### src/rtl/lsu_txn.sv
// lsu_txn: sequential load/store unit between the core and an XLEN-wide data-memory port.
// Define MISALIGN_TRAP_EN to fault misaligned H/W/D accesses instead of aligning them down.
module lsu_txn #(
  parameter int XLEN           = 32,
  parameter int TIMEOUT_CYCLES = 0
) (
  input  logic              i_clk,
  input  logic              i_reset,
  input  logic              i_req_valid,
  output logic              o_req_ready,
  input  logic              i_req_store,
  input  logic [2:0]        i_req_funct3,
  input  logic [XLEN-1:0]   i_req_addr,
  input  logic [XLEN-1:0]   i_req_wdata,
  output logic              o_resp_valid,
  output logic [XLEN-1:0]   o_resp_data,
  output logic              o_resp_err,
  output logic [XLEN-1:0]   o_mem_addr,
  output logic [XLEN-1:0]   o_mem_wdata,
  output logic [XLEN/8-1:0] o_mem_wstrb,
  output logic              o_mem_rstrb,
  input  logic [XLEN-1:0]   i_mem_rdata,
  input  logic              i_mem_ready
);
  localparam int NB  = XLEN / 8;
  localparam int OFF = $clog2(NB);
  localparam int TW  = (TIMEOUT_CYCLES > 0) ? $clog2(TIMEOUT_CYCLES + 1) : 1;
  localparam logic [TW-1:0] TLIM = TW'((TIMEOUT_CYCLES > 0) ? TIMEOUT_CYCLES - 1 : 0);

  typedef enum logic [1:0] {
    S_IDLE  = 2'd0,
    S_ISSUE = 2'd1,
    S_WAIT  = 2'd2,
    S_RESP  = 2'd3
  } state_t;

  // Lane-shifted load data truncated to size and extended; D loads pass through untouched.
  function automatic logic [XLEN-1:0] f_load(input logic [XLEN-1:0] rdata,
                                             input logic [OFF-1:0]  off,
                                             input logic [2:0]      f3);
    logic [XLEN-1:0] sh;
    logic [XLEN-1:0] m;
    logic [XLEN-1:0] res;
    logic            s;
    sh = rdata >> {off, 3'b000};
    case (f3[1:0])
      2'b00:   begin m = XLEN'(8'hFF);        s = sh[7];  end
      2'b01:   begin m = XLEN'(16'hFFFF);     s = sh[15]; end
      2'b10:   begin m = XLEN'(32'hFFFF_FFFF); s = sh[31]; end
      default: begin m = {XLEN{1'b1}};        s = 1'b0;   end
    endcase
    res = sh & m;
    if (!f3[2] && s) res = res | ~m;
    else             res = res;
    return res;
  endfunction

  function automatic logic [XLEN-1:0] f_repl(input logic [XLEN-1:0] wdata,
                                             input logic [1:0]      sz);
    logic [XLEN-1:0] res;
    int              idx;
    res = {XLEN{1'b0}};
    for (int k = 0; k < NB; k++) begin
      idx = k & ((1 << sz) - 1);
      res[8*k +: 8] = wdata[8*idx +: 8];
    end
    return res;
  endfunction

  function automatic logic [NB-1:0] f_wstrb(input logic [1:0]     sz,
                                            input logic [OFF-1:0] off);
    logic [NB-1:0] base;
    base = NB'((1 << (1 << sz)) - 1);
    return base << off;
  endfunction

  state_t          r_state;
  state_t          w_next;
  logic            r_store;
  logic [2:0]      r_f3;
  logic [OFF-1:0]  r_off;
  logic [TW-1:0]   r_tcnt;
  logic [XLEN-1:0] r_mem_addr;
  logic [XLEN-1:0] r_mem_wdata;
  logic [NB-1:0]   r_mem_wstrb;
  logic            r_mem_rstrb;
  logic [XLEN-1:0] r_resp_data;
  logic            r_resp_err;

  logic [1:0]      w_sz;
  logic [OFF-1:0]  w_lowmask;
  logic [OFF-1:0]  w_off_al;
  logic            w_illegal;
  logic            w_misal;
  logic            w_bad;
  logic            w_accept;
  logic            w_busy;
  logic            w_timeout;

  assign w_sz      = i_req_funct3[1:0];
  assign w_lowmask = OFF'((1 << w_sz) - 1);
  assign w_off_al  = i_req_addr[OFF-1:0] & ~w_lowmask;
  assign w_illegal = (i_req_store && i_req_funct3[2]) || (i_req_funct3 == 3'b111) ||
                     ((XLEN == 32) && ((w_sz == 2'b11) || (i_req_funct3 == 3'b110)));
`ifdef MISALIGN_TRAP_EN
  assign w_misal   = (i_req_addr[OFF-1:0] & w_lowmask) != {OFF{1'b0}};
`else
  assign w_misal   = 1'b0;
`endif
  assign w_bad     = w_illegal || w_misal;
  assign w_accept  = i_req_valid && (r_state == S_IDLE);
  assign w_busy    = (r_state == S_ISSUE) || (r_state == S_WAIT);
  // mem_ready beats the timeout when both land in the same cycle
  assign w_timeout = (TIMEOUT_CYCLES > 0) && w_busy && !i_mem_ready && (r_tcnt == TLIM);

  // State register
  always_ff @(posedge i_clk) begin
    if (i_reset) r_state <= S_IDLE;
    else         r_state <= w_next;
  end

  // Next-state decode
  always_comb begin
    w_next = r_state;
    case (r_state)
      S_IDLE: begin
        if (w_accept) w_next = w_bad ? S_RESP : S_ISSUE;
        else          w_next = S_IDLE;
      end
      S_ISSUE, S_WAIT: begin
        if (i_mem_ready || w_timeout) w_next = S_RESP;
        else                          w_next = S_WAIT;
      end
      S_RESP:  w_next = S_IDLE;
      default: w_next = S_IDLE;
    endcase
  end

  // Request capture, bus drive, load return and timeout counting
  always_ff @(posedge i_clk) begin
    if (i_reset) begin
      r_store     <= 1'b0;
      r_f3        <= 3'b000;
      r_off       <= {OFF{1'b0}};
      r_tcnt      <= {TW{1'b0}};
      r_mem_addr  <= {XLEN{1'b0}};
      r_mem_wdata <= {XLEN{1'b0}};
      r_mem_wstrb <= {NB{1'b0}};
      r_mem_rstrb <= 1'b0;
      r_resp_data <= {XLEN{1'b0}};
      r_resp_err  <= 1'b0;
    end else begin
      // ISSUE always lasts exactly one cycle, so the read strobe is a one-shot
      r_mem_rstrb <= w_accept && !w_bad && !i_req_store;
      if (w_accept) begin
        r_store     <= i_req_store;
        r_f3        <= i_req_funct3;
        r_off       <= w_off_al;
        r_tcnt      <= {TW{1'b0}};
        r_resp_data <= {XLEN{1'b0}};
        r_resp_err  <= w_bad;
        if (!w_bad) begin
          r_mem_addr  <= {i_req_addr[XLEN-1:OFF], {OFF{1'b0}}};
          r_mem_wdata <= f_repl(i_req_wdata, w_sz);
          r_mem_wstrb <= i_req_store ? f_wstrb(w_sz, w_off_al) : {NB{1'b0}};
        end
      end else if (w_busy) begin
        if (i_mem_ready) begin
          r_mem_wstrb <= {NB{1'b0}};
          r_resp_err  <= 1'b0;
          r_resp_data <= r_store ? {XLEN{1'b0}} : f_load(i_mem_rdata, r_off, r_f3);
        end else if (w_timeout) begin
          r_mem_wstrb <= {NB{1'b0}};
          r_resp_err  <= 1'b1;
          r_resp_data <= {XLEN{1'b0}};
        end else if (TIMEOUT_CYCLES > 0) begin
          r_tcnt <= r_tcnt + {{(TW-1){1'b0}}, 1'b1};
        end
      end
    end
  end

  assign o_req_ready  = (r_state == S_IDLE);
  assign o_resp_valid = (r_state == S_RESP);
  assign o_resp_data  = r_resp_data;
  assign o_resp_err   = r_resp_err;
  assign o_mem_addr   = r_mem_addr;
  assign o_mem_wdata  = r_mem_wdata;
  assign o_mem_wstrb  = r_mem_wstrb;
  assign o_mem_rstrb  = r_mem_rstrb;

endmodule

### config.mk
export PLATFORM = ihp-sg13g2
export DESIGN_NAME = lsu_txn
export DESIGN_NICKNAME = d
export VERILOG_FILES = /design/src/rtl/lsu_txn.sv
export SDC_FILE = /design/constraint.sdc
export NUM_CORES = 1
export LEC_CHECK = 0
export BUFFER_PORTS_ARGS = -buffer_cell sg13g2_buf_4
export CAP_MARGIN = 20
export CORE_UTILIZATION = 57
export CTS_BUF_LIST = sg13g2_buf_8
export DETAILED_ROUTE_END_ITERATION = 10
export GPL_TIMING_DRIVEN = 1
export PLACE_DENSITY = 0.89
export SYNTH_ARGS = -nofsm -noshare
export SYNTH_HDL_FRONTEND = slang
export SYNTH_SLANG_ARGS = --single-unit
### constraint.sdc
create_clock -name i_clk -period 2.9 [get_ports i_clk]
set_clock_uncertainty 0.2 [all_clocks]
set_input_delay 0.29 -clock i_clk [delete_from_list [all_inputs] [get_ports i_clk]]
set_output_delay 0.29 -clock i_clk [all_outputs]
set_load 0.02 [all_outputs]
* Word level (Yosys, flattened, before mapping)
Cells that the tools add are included.
Word-level totals: output and inout bits 104, bits of input ports 104, flip-flop bits (word level) 108, word-level logic and storage cells 81
Operators by class: multiplexer cells 25, bitwise logic cells 6, $add $sub $neg 2, equality and inequality tests 9, reduce and logical (&&, ||, !) cells 22, shift operators 7
Operator list (number):
- 32-bit 2-to-1 mux | 7
- 32-bit case mux with 2 select lines | 1
- 32-bit by 6-bit variable part select with 8-bit output | 2
- 32-bit AND | 1
- 32-bit NOT | 1
- 32-bit OR | 1
- 32-bit by 5-bit variable part select with 8-bit output | 1
- 1-bit by 2-bit << shifter with 32-bit output, first input constant | 1
- 1-bit by 32-bit << shifter with 4-bit output, first input constant | 1
- 32-bit by 5-bit >> shifter with 32-bit output | 1
- 4-bit 2-to-1 mux | 5
- 2-bit equality test, second input constant | 4
- 1-bit 2-to-1 mux | 8
- 3-bit equality test, second input constant | 2
- 2-bit case mux with 3 select lines | 1
- 2-bit AND reduction | 3
- 1-bit logical AND | 5
- 2-bit by 1-bit equality test with 1-bit output, second input constant | 2
- 2-bit logical NOT | 2
- 1-bit logical OR | 4
- 2-bit 2-to-1 mux | 2
- 2-bit nonzero test | 2
- 2-bit OR reduction | 2
- 4-bit by 2-bit << shifter with 4-bit output | 1
- 9 further kinds | 11

* Logic depth before layout (Yosys ltp)
Gate-level depths: netlist (run 1).
word-level depth 11, depth in mapped cells 9, mapped depth without buffers 5

* Worst setup path before layout (run 1)
Ideal clock, no wire load.
path type in2reg, start input i_req_funct3[1], end register r_mem_wdata[21], in the netlist o_mem_wdata[21], slack 1.568 ns, library setup time 0.121 ns, required time 2.579 ns, stages 9, arrival 1.011 ns, path buffers 4, path through buf_8 o21ai_1 nand4_1 buf_4 buf_8 buf_8 nor2_2 a21oi_1 nor2_2
On the way: longest elaborated chain between the ends 5
RTL lines:
- start, declared | RTL line 12 | input logic [2:0] i_req_funct3,
- parallel branches: the longest is 5 deep, another holds 2-bit subtractor
- end signal, assigned | RTL line 147 | r_mem_wdata <= {XLEN{1'b0}};
- end signal, assigned | RTL line 164 | r_mem_wdata <= f_repl(i_req_wdata, w_sz);
- end, declared | RTL line 84 | logic [XLEN-1:0] r_mem_wdata;
Parallel ways; which one is timed is not known. A chain may end at the register's enable or synchronous reset.

* Worst setup path after layout (run 1)
start register r_state[1], end register r_mem_addr[16], in the netlist o_mem_addr[16]
On the way: longest elaborated chain between the ends 3
RTL lines:
- start, declared | RTL line 77 | state_t r_state;
- start signal, assigned | RTL line 119 | else r_state <= w_next;
- 2-bit logical NOT | RTL line 111 | assign w_accept = i_req_valid && (r_state == S_IDLE);
- 1-bit logical AND | RTL line 111
- 2-bit AND reduction (no line)
- end signal, assigned | RTL line 146 | r_mem_addr <= {XLEN{1'b0}};
- end signal, assigned | RTL line 163 | r_mem_addr <= {i_req_addr[XLEN-1:OFF], {OFF{1'b0}}};
- end, declared | RTL line 83 | logic [XLEN-1:0] r_mem_addr;
No other way between the ends.

==> results.toml, run 1 <==
[drt]
drc = 0
route.metal3.wl_um = 10900
firstDrtPassIters = 4
final_antenna_net_count = 0
dr_total_vias = 5628
avgViaCountPerCell = 5.72
wl_metal4_um = 1390
wire_per_inst_um = 25.9
drt_first_iter_violations = 344
wirelength_metal2_um = 13300
wirelength_um = 25500
routed.top_layer = "Metal5"

[floorplan]
tapCellCount = 0
die_area_um2 = 28900
ios = 208
coreArea_um2 = 17800
die_width_um = 170
die_h_um = 170
initial_core_util_pct = 58.5
placementRows = 35

[final_layout]
area_delta_synth_final_pct = 37.7
drive_gt1_share_pct = 24.3
final_nets = 1086
layout_common_cells = "205 x buf_4, 151 x nand2_1, 111 x a21oi_1"
antenna_cells = 0
n_fill_cell = 731
mostFrequentLayoutCell = "buf_4"

[synth]
syn-cell-area_um2 = 10400
netlist_instances = 640
yosysTopAreaCell = "dfrbpq_1"
yosysTopAreaCellShare_pct = 50.9
synth_area_leaders = "dfrbpq_1 51%, nand2_1 11%, a21oi_1 9.7%"
ys_ff_latch = 108
yosysWarnings = 1
synth-seq-area-share_pct = 50.9
postSynthAreaPerCell_um2 = 16.3
ys.flop_type = "dfrbpq_1"
synth_cell_type_count = 31

[power_and_ir_drop]
switching_share_pct = 21.1
combPwrFrac_pct = 17.7
pwr_density_cell_nw_per_um2 = 253
p_leak_nw = 328
switching_power_mw = 0.765
sequentialPowerShare_pct = 60.7
p_int_mw = 2.87
irDropWorstVdd_v = 0.00565
p_total_mw = 3.63
clkPwrFrac_pct = 21.6

[critical_path]
path_class = "register to register"
critPathMaxStageDelay_ns = 0.22
crit_path_max_fanout = 8
cpMostUsedCell = "buf_1"
crit_family = "simple AND/OR/NAND/NOR gates"
path_cells = "nor2_2, and2_1, and3_1, buf_1, buf_1, buf_1, nand2_1, a21oi_1"
critPathArrivalTime_ns = 1.77
path_buf_inv = 3
critPathRequiredTime_ns = 2.80
crit_path_start_kind = "register"
cpMaxStageDelayCell = "and2_1"
worst_setup_path_end_kind = "register"

[cts]
clkSinkCount = 108
cts_max_level = 4
cts_root_buf = "buf_8"
clock_path_buffers = 2
cts_resized = 0
cts.clk_slew.worst_paths_ns = 0.03
clk_latency_ns = 0.23
postCtsSetupBuffers = 0
cts_made_buffers = 17
ctsHoldBuffers = 0
cts_tree = "built"

[placement]
portBuffers = 205
dp_hpwl_um = 21400
globalplace.congestion = 0.583

[timing]
hold_viol_final = 0
slew_violations = 0
fin_setup_tns_ns = 0
worstMarginPinSlew_ns = 0.438
drv_fanout = 1
post-route-period-util_pct = 64.5
relSlewSlack_pct = 82.5
rsz0062_at_grt = "false"
max_freq_ghz = 0.535
layout_min_cycle_time_ns = 1.87
finalSetupViolCount = 0

[global_route]
grt_max_degree = 17
antenna_found_initial = 0
grt_overflow_total = 0
gr-usage-all-layers_pct = 11.9
grt_pass1_vias = 5661
grt_pass1_wl_um = 39200

[job]
cap_violations = 0

[status]
status = "finished with violations"
violations = "max-fanout violations"

[hold_path]
hold_path_class = "primary input to register"
[registers in the layout, indices dropped and copies added, names as in the netlist]
name	flops
o_resp_data	32
o_mem_wdata	32
o_mem_wstrb	4
r_off	2
o_mem_rstrb	1
o_mem_addr	30
r_store	1
r_f3	3
o_resp_err	1
r_state	2
[worst reg2reg max path: stages, from the launching register on]
cell      delay (ns)
dfrbpq_1        0.20
nor2_2          0.14
and2_1          0.22
and3_1          0.21
buf_1           0.20
buf_1           0.19
buf_1           0.18
nand2_1         0.10
a21oi_1         0.10
[power by group through the flow]
stage	clock network (mW)	registers [mW]	logic [mW]
finish	0.785	2.20	0.643
global route	0.853	2.21	0.700
CTS	0.802	2.20	0.638
detailed placement	0	2.22	0.634
global placement	0	2.22	0.614
floorplan	0	2.26	0.346
[worst paths after layout]
check                                   start                           to  slack [ns]  depth (start not counted)
setup / recovery        r_state[1]$_SDFF_PP0_  o_mem_addr[16]$_SDFFE_PP0P_        1.03                          8
setup reg to reg        r_state[1]$_SDFF_PP0_  o_mem_addr[16]$_SDFFE_PP0P_        1.03                          8
hold reg to reg   o_resp_data[9]$_SDFFE_PP0P_  o_resp_data[9]$_SDFFE_PP0P_        0.09                          2
hold / removal                    i_req_store       o_mem_rstrb$_SDFF_PP0_        0.02                          2
[Yosys cell counts, types with 3 or more instances]
cell,instances
and2_1,10
inv_1,5
a22oi_1,25
a221oi_1,22
mux2_1,18
nand2_1,151
nor2b_1,20
buf_2,8
buf_8,15
dfrbpq_1,108
nand4_1,3
o21ai_1,36
buf_1,25
nor2_2,9
nand3_1,10
a21oi_1,111
buf_4,11
a21o_1,3
nor2_1,32
[metal layers]
layer	GRT usage, %	vias up
Metal1	-	2867
Metal2	31.0	2554
Metal3	17.6	205
Metal4	0.552	2
Metal5	0	-
[layout make-up]
type | instances | area (µm²) | share of cell area [%]
clock inverter | 4 | 21.8 | 0.152
tie | 110 | 798 | 5.57
inverter | 6 | 34.5 | 0.241
multi-input combinational | 465 | 4300 | 30.0
sequential | 108 | 5290 | 36.9
timing repair buffer | 274 | 3480 | 24.3
clock buffer | 17 | 401 | 2.80
[kinds of logic after synthesis]
logic type      synth area share [%]
compound gates                  18.9
xor+xnor                       0.279
buf+inv                         7.71
flops                           50.9
mux                             3.52
other cells                    0.140
simple gates                    18.6
[per-stage QoR]
step | area, µm² | hold WS (ns) | instances | util [%] | worst slack (ns)
final | 14300 | 0.0230 | 984 | 80.6 | 1.03
after global routing | 14300 | 0.00134 | 984 | 80.6 | 0.928
after CTS | 14300 | 0.00765 | 984 | 80.6 | 1.05
after detailed placement | 13900 | 0.0793 | 963 | 78.2 | 0.933
after global placement | 13900 | 0.0778 | 963 | 78.2 | 1.05
after floorplan | 11200 | 0.0970 | 748 | - | 1.57
No activity file was read; power rests on OpenSTA's default activity.
==> inputs of run 2 (changes only) <==
Settings changed: CORE_UTILIZATION 57 to 48, PLACE_DENSITY 0.89 to 0.8.
Clock period 2.9 ns to 1.63 ns, I/O delays scaled along.
==> results.toml, run 2 (synthesis results as in run 1) <==
[critical_path]
crit_path_start_kind = "primary input"
r2r_cells = 6
cpMaxStageDelayCell = "dlygate4sd3_1"
critPathRequiredTime_ns = 1.54
path_class = "primary input to register"
path_buf_inv = 5
worst_setup_path_end_kind = "register"
critPathMaxStageDelay_ns = 0.38
crit_family = "buffers and inverters"
cpMostUsedCell = "buf_4"
reg2reg_setup_slack_ns = 0.13
critPathArrivalTime_ns = 1.50
r2r_start = "r_state[1]$_SDFF_PP0_"
r2r-end = "o_resp_data[13]$_SDFFE_PP0P_"
path_cells = "dlygate4sd3_1, buf_4, o21ai_1, nand4_1, buf_4, buf_2, buf_1, nand2_1, a21oi_1"
crit_path_max_fanout = 8

[power_and_ir_drop]
pwr_density_cell_nw_per_um2 = 427
p_leak_nw = 479
irDropWorstVdd_v = 0.00579

[timing]
holdWs_ns = 0.0275
layout_min_cycle_time_ns = 1.59
finalSetupViolCount = 0
worstMarginPinSlew_ns = 0.434
slew_violations = 0
hold_viol_final = 0
fin_ws_ns = 0.0443
drv_fanout = 1
post-route-period-util_pct = 97.3
max_freq_ghz = 0.631
relSlewSlack_pct = 82.7

[cts]
clock_path_buffers = 2
cts_root_buf = "buf_8"
cts_made_buffers = 17
cts.clk_slew.worst_paths_ns = 0.03
cts_tree = "built"
clk_latency_ns = 0.23
cts_max_level = 4
clkSinkCount = 108

[floorplan]
initial_core_util_pct = 49.3
die_h_um = 182
ios = 208
die_area_um2 = 33200
die_width_um = 182
placementRows = 38
coreArea_um2 = 21100
tapCellCount = 0

[final_layout]
n_fill_cell = 946
final_cells = 1059
mostFrequentLayoutCell = "buf_4"
final_nets = 1161
area_delta_synth_final_pct = 48.7
stdcell_area_um2 = 15500
drive_gt1_share_pct = 23.9
layout_common_cells = "208 x buf_4, 151 x nand2_1, 111 x a21oi_1"
antenna_cells = 0

[drt]
final_antenna_net_count = 0
wl_metal4_um = 1390
wire_per_inst_um = 26.5
route.metal3.wl_um = 11800
wirelength_metal2_um = 14800
avgViaCountPerCell = 5.61
firstDrtPassIters = 5
dr_total_vias = 5937
drt_first_iter_violations = 366
drc = 0
wirelength_um = 28000

[placement]
globalplace.congestion = 0.568
dp_hpwl_um = 21200
place_area_um2 = 14000
dp.cells = 975
post-place-ws_ns = 0.120
portBuffers = 205

[global_route]
gr-usage-all-layers_pct = 11.2
grt_pass1_vias = 5947
grt_max_degree = 17
antenna_found_initial = 0
grt_overflow_total = 0
grt_pass1_wl_um = 42000

[hold_path]
hp-start = "i_req_wdata[14]"
whs_endpoint = "o_mem_wdata[14]$_SDFFE_PP0P_"
hold_depth = 5
hold_path_class = "primary input to register"

[status]
violations = "max-fanout violations"
status = "finished with violations"

[job]
cap_violations = 0
[run 2: changes by cell type in the layout (fill, tap and decap cells not counted), sizes merged]
cell and change:
dlygate4sd3 +60, buf +15
[run 2: layout make-up]
type                            count  area (µm²)  share of cell area [%]
Multi-Input combinational cell    465        4300                    27.8
Tie cell                          110         798                    5.16
Inverter                            6        34.5                   0.223
Sequential cell                   108        5290                    34.2
Clock buffer                       17         401                    2.59
Clock inverter                      4        21.8                   0.141
Timing Repair Buffer              349        4620                    29.9
[run 2: per-layer routing]
metal	global-route usage, %	vias to the layer above	share of wire [%]
Metal5	0	-	0.17
Metal4	0.729	4	4.9
Metal3	16.4	204	42
Metal2	29.3	2710	53
Metal1	-	3019	-
[run 2: worst max path at each step]
stage / slack (ns) / to / from / cells after the start
floorplan: 0.36 / o_mem_addr[2]$_SDFFE_PP0P_ / r_state[1]$_SDFF_PP0_ / 8
global placement: 0.17 / o_resp_data[4]$_SDFFE_PP0P_ / r_off[0]$_SDFFE_PP0P_ / 8
detailed placement: 0.12 / o_resp_data[4]$_SDFFE_PP0P_ / r_off[0]$_SDFFE_PP0P_ / 7
CTS: 0.03 / o_mem_addr[25]$_SDFFE_PP0P_ / i_req_store / 9
global route: -0.003 / o_mem_addr[25]$_SDFFE_PP0P_ / i_req_store / 9
finish: 0.04 / o_mem_addr[3]$_SDFFE_PP0P_ / i_req_store / 9
[run 2: per-stage QoR]
stage | total power, mW | setup TNS, ns | utilization [%]
3_5_place_dp | 5.11 | 0 | 66.5
4_1_cts | 6.61 | 0 | 73.1
5_1_grt | 6.85 | -0.00345 | 73.3
3_3_place_gp | 5.09 | 0 | 66.5
6_report | 6.61 | 0 | 73.3
2_1_floorplan | 4.63 | 0 | -
[run 2: worst register-to-register path, stage delays in order, from the launching register on]
cell and delay [ns]:
dfrbpq_1 0.20, xor2_1 0.13, nand2_2 0.09, buf_2 0.13, nor2b_1 0.39, nand2_1 0.13
o21ai_1 0.09
[run 2: what timing repair did]
item                                    CTS  global route
endpoints found under the setup margin    0            39
setup buffers                             0             3
hold endpoints to repair                 64             0
hold buffers                             60             0
resized for setup                         0             9
[run 2: power by group]
group / total, mW / switching (mW) / internal, mW
clock: 1.41 / 0.644 / 0.769
combinational: 1.28 / 0.679 / 0.601
sequential: 3.92 / 0.0831 / 3.84
==> inputs of run 3 (changes only) <==
Settings changed: MAX_ROUTING_LAYER from default to Metal4, SLEW_MARGIN from default to 20.
==> results.toml, run 3 (synthesis results as in run 1) <==
[status]
status = "finished with violations"
violations = "max-fanout violations"

[critical_path]
r2r_cells = 5
crit_path_max_fanout = 8
reg2reg_setup_slack_ns = 0.14
path_class = "primary input to register"
cpMaxStageDelayCell = "dlygate4sd3_1"
critPathRequiredTime_ns = 1.54
path_cells = "dlygate4sd3_1, buf_4, o21ai_1, nand4_1, buf_4, buf_1, buf_2, buf_1, nor2_2, a21oi_1, nor2_2"
critPathArrivalTime_ns = 1.50
r2r-end = "o_resp_data[13]$_SDFFE_PP0P_"
crit_path_start_kind = "primary input"
critPathMaxStageDelay_ns = 0.37
r2r_start = "r_off[0]$_SDFFE_PP0P_"
worst_setup_path_end_kind = "register"

[global_route]
grt_pass1_vias = 5975
antenna_found_initial = 0
gr-usage-all-layers_pct = 15.6
grt_overflow_total = 0
grt_pass1_wl_um = 42200
grt_max_degree = 17

[timing]
fin_setup_tns_ns = 0
relSlewSlack_pct = 82.5
finalSetupViolCount = 0
drv_fanout = 1
post-route-period-util_pct = 97.6
worstMarginPinSlew_ns = 0.438
layout_min_cycle_time_ns = 1.59
hold_viol_final = 0
slew_violations = 0
max_freq_ghz = 0.628

[cts]
clk_latency_ns = 0.23
clock_path_buffers = 2
cts_made_buffers = 17
cts_root_buf = "buf_8"
clkSinkCount = 108
cts_max_level = 4
cts.clk_slew.worst_paths_ns = 0.03
cts_tree = "built"

[floorplan]
initial_core_util_pct = 49.3
die_h_um = 182
die_width_um = 182
coreArea_um2 = 21100
ios = 208
die_area_um2 = 33200
placementRows = 38
tapCellCount = 0

[hold_path]
hold_path_class = "primary input to register"
hold_depth = 5
hp-start = "i_req_wdata[14]"
whs_endpoint = "o_mem_wdata[14]$_SDFFE_PP0P_"

[power_and_ir_drop]
p_total_mw = 6.61
irDropWorstVdd_v = 0.00581
pwr_density_cell_nw_per_um2 = 427
p_leak_nw = 478

[drt]
route.metal3.wl_um = 11800
wirelength_metal2_um = 15100
wl_metal4_um = 1180
final_antenna_net_count = 0
wire_per_inst_um = 26.5
drc = 0
drt_first_iter_violations = 392
avgViaCountPerCell = 5.58
dr_total_vias = 5919
wirelength_um = 28100
firstDrtPassIters = 4

[placement]
dp.cells = 975
dp_hpwl_um = 21200
globalplace.congestion = 0.712
portBuffers = 205
place_area_um2 = 14000

[final_layout]
final_cells = 1060
drive_gt1_share_pct = 23.9
area_delta_synth_final_pct = 48.7
antenna_cells = 0
layout_common_cells = "207 x buf_4, 151 x nand2_1, 111 x a21oi_1"
final_nets = 1162
mostFrequentLayoutCell = "buf_4"
final_util_pct = 73.3
stdcell_area_um2 = 15500

[job]
cap_violations = 0
[run 3: final cells by class]
type | instances | area (µm²)
fillers | 947 | 5630
repair buffers | 350 | 4620
multi-input cells | 465 | 4300
flip-flops and latches | 108 | 5290
clock inverters | 4 | 21.8
tie cells | 110 | 798
inverters | 6 | 34.5
clock buffers | 17 | 401
[run 3: how the worst max path moves through the flow]
| stage | depth (start not counted) | start | slack [ns] | end |
|---|---|---|---|---|
| 5_1_grt | 11 | i_req_store | -0.002 | o_mem_wdata[22]$_SDFFE_PP0P_ |
| 4_1_cts | 9 | i_req_store | 0.03 | o_mem_addr[25]$_SDFFE_PP0P_ |
| 3_3_place_gp | 8 | r_off[0]$_SDFFE_PP0P_ | 0.17 | o_resp_data[4]$_SDFFE_PP0P_ |
| 3_5_place_dp | 7 | r_off[0]$_SDFFE_PP0P_ | 0.12 | o_resp_data[4]$_SDFFE_PP0P_ |
| 2_1_floorplan | 8 | r_state[1]$_SDFF_PP0_ | 0.36 | o_mem_addr[2]$_SDFFE_PP0P_ |
| 6_report | 11 | i_req_store | 0.04 | o_mem_wdata[22]$_SDFFE_PP0P_ |
[run 3: critical path, delay by kind of cell]
family	cells	cell delay, ns
AO/OA/AOI/OAI	2	0.19
buffers and inverters	6	0.90
AND/OR/NAND/NOR	3	0.27
[run 3: metal layers]
metal,part of all wire [%],GRT usage [%]
Metal4,4.2,0.729
Metal3,42,16.4
Metal2,54,29.2
Metal5,0,-
[run 3: what timing repair did]
action / CTS / global route
hold buffers: 60 / 0
resized for setup: 0 / 8
endpoints found under the hold margin: 64 / 0
setup buffers: 0 / 4
setup endpoints to repair: 0 / 40
[run 3: report_power, final]
group / internal (mW) / total, mW / switching, mW
sequential: 3.84 / 3.92 / 0.0824
clock: 0.768 / 1.41 / 0.641
combinational: 0.601 / 1.28 / 0.683
[run 3: per-stage QoR]
stage | setup WS, ns | hold WS, ns
5_1_grt | -0.00235 | 0.0308
4_1_cts | 0.0295 | 0.000160
3_5_place_dp | 0.120 | 0.0798
3_3_place_gp | 0.167 | 0.0752
6_report | 0.0386 | 0.0279
2_1_floorplan | 0.356 | 0.0217
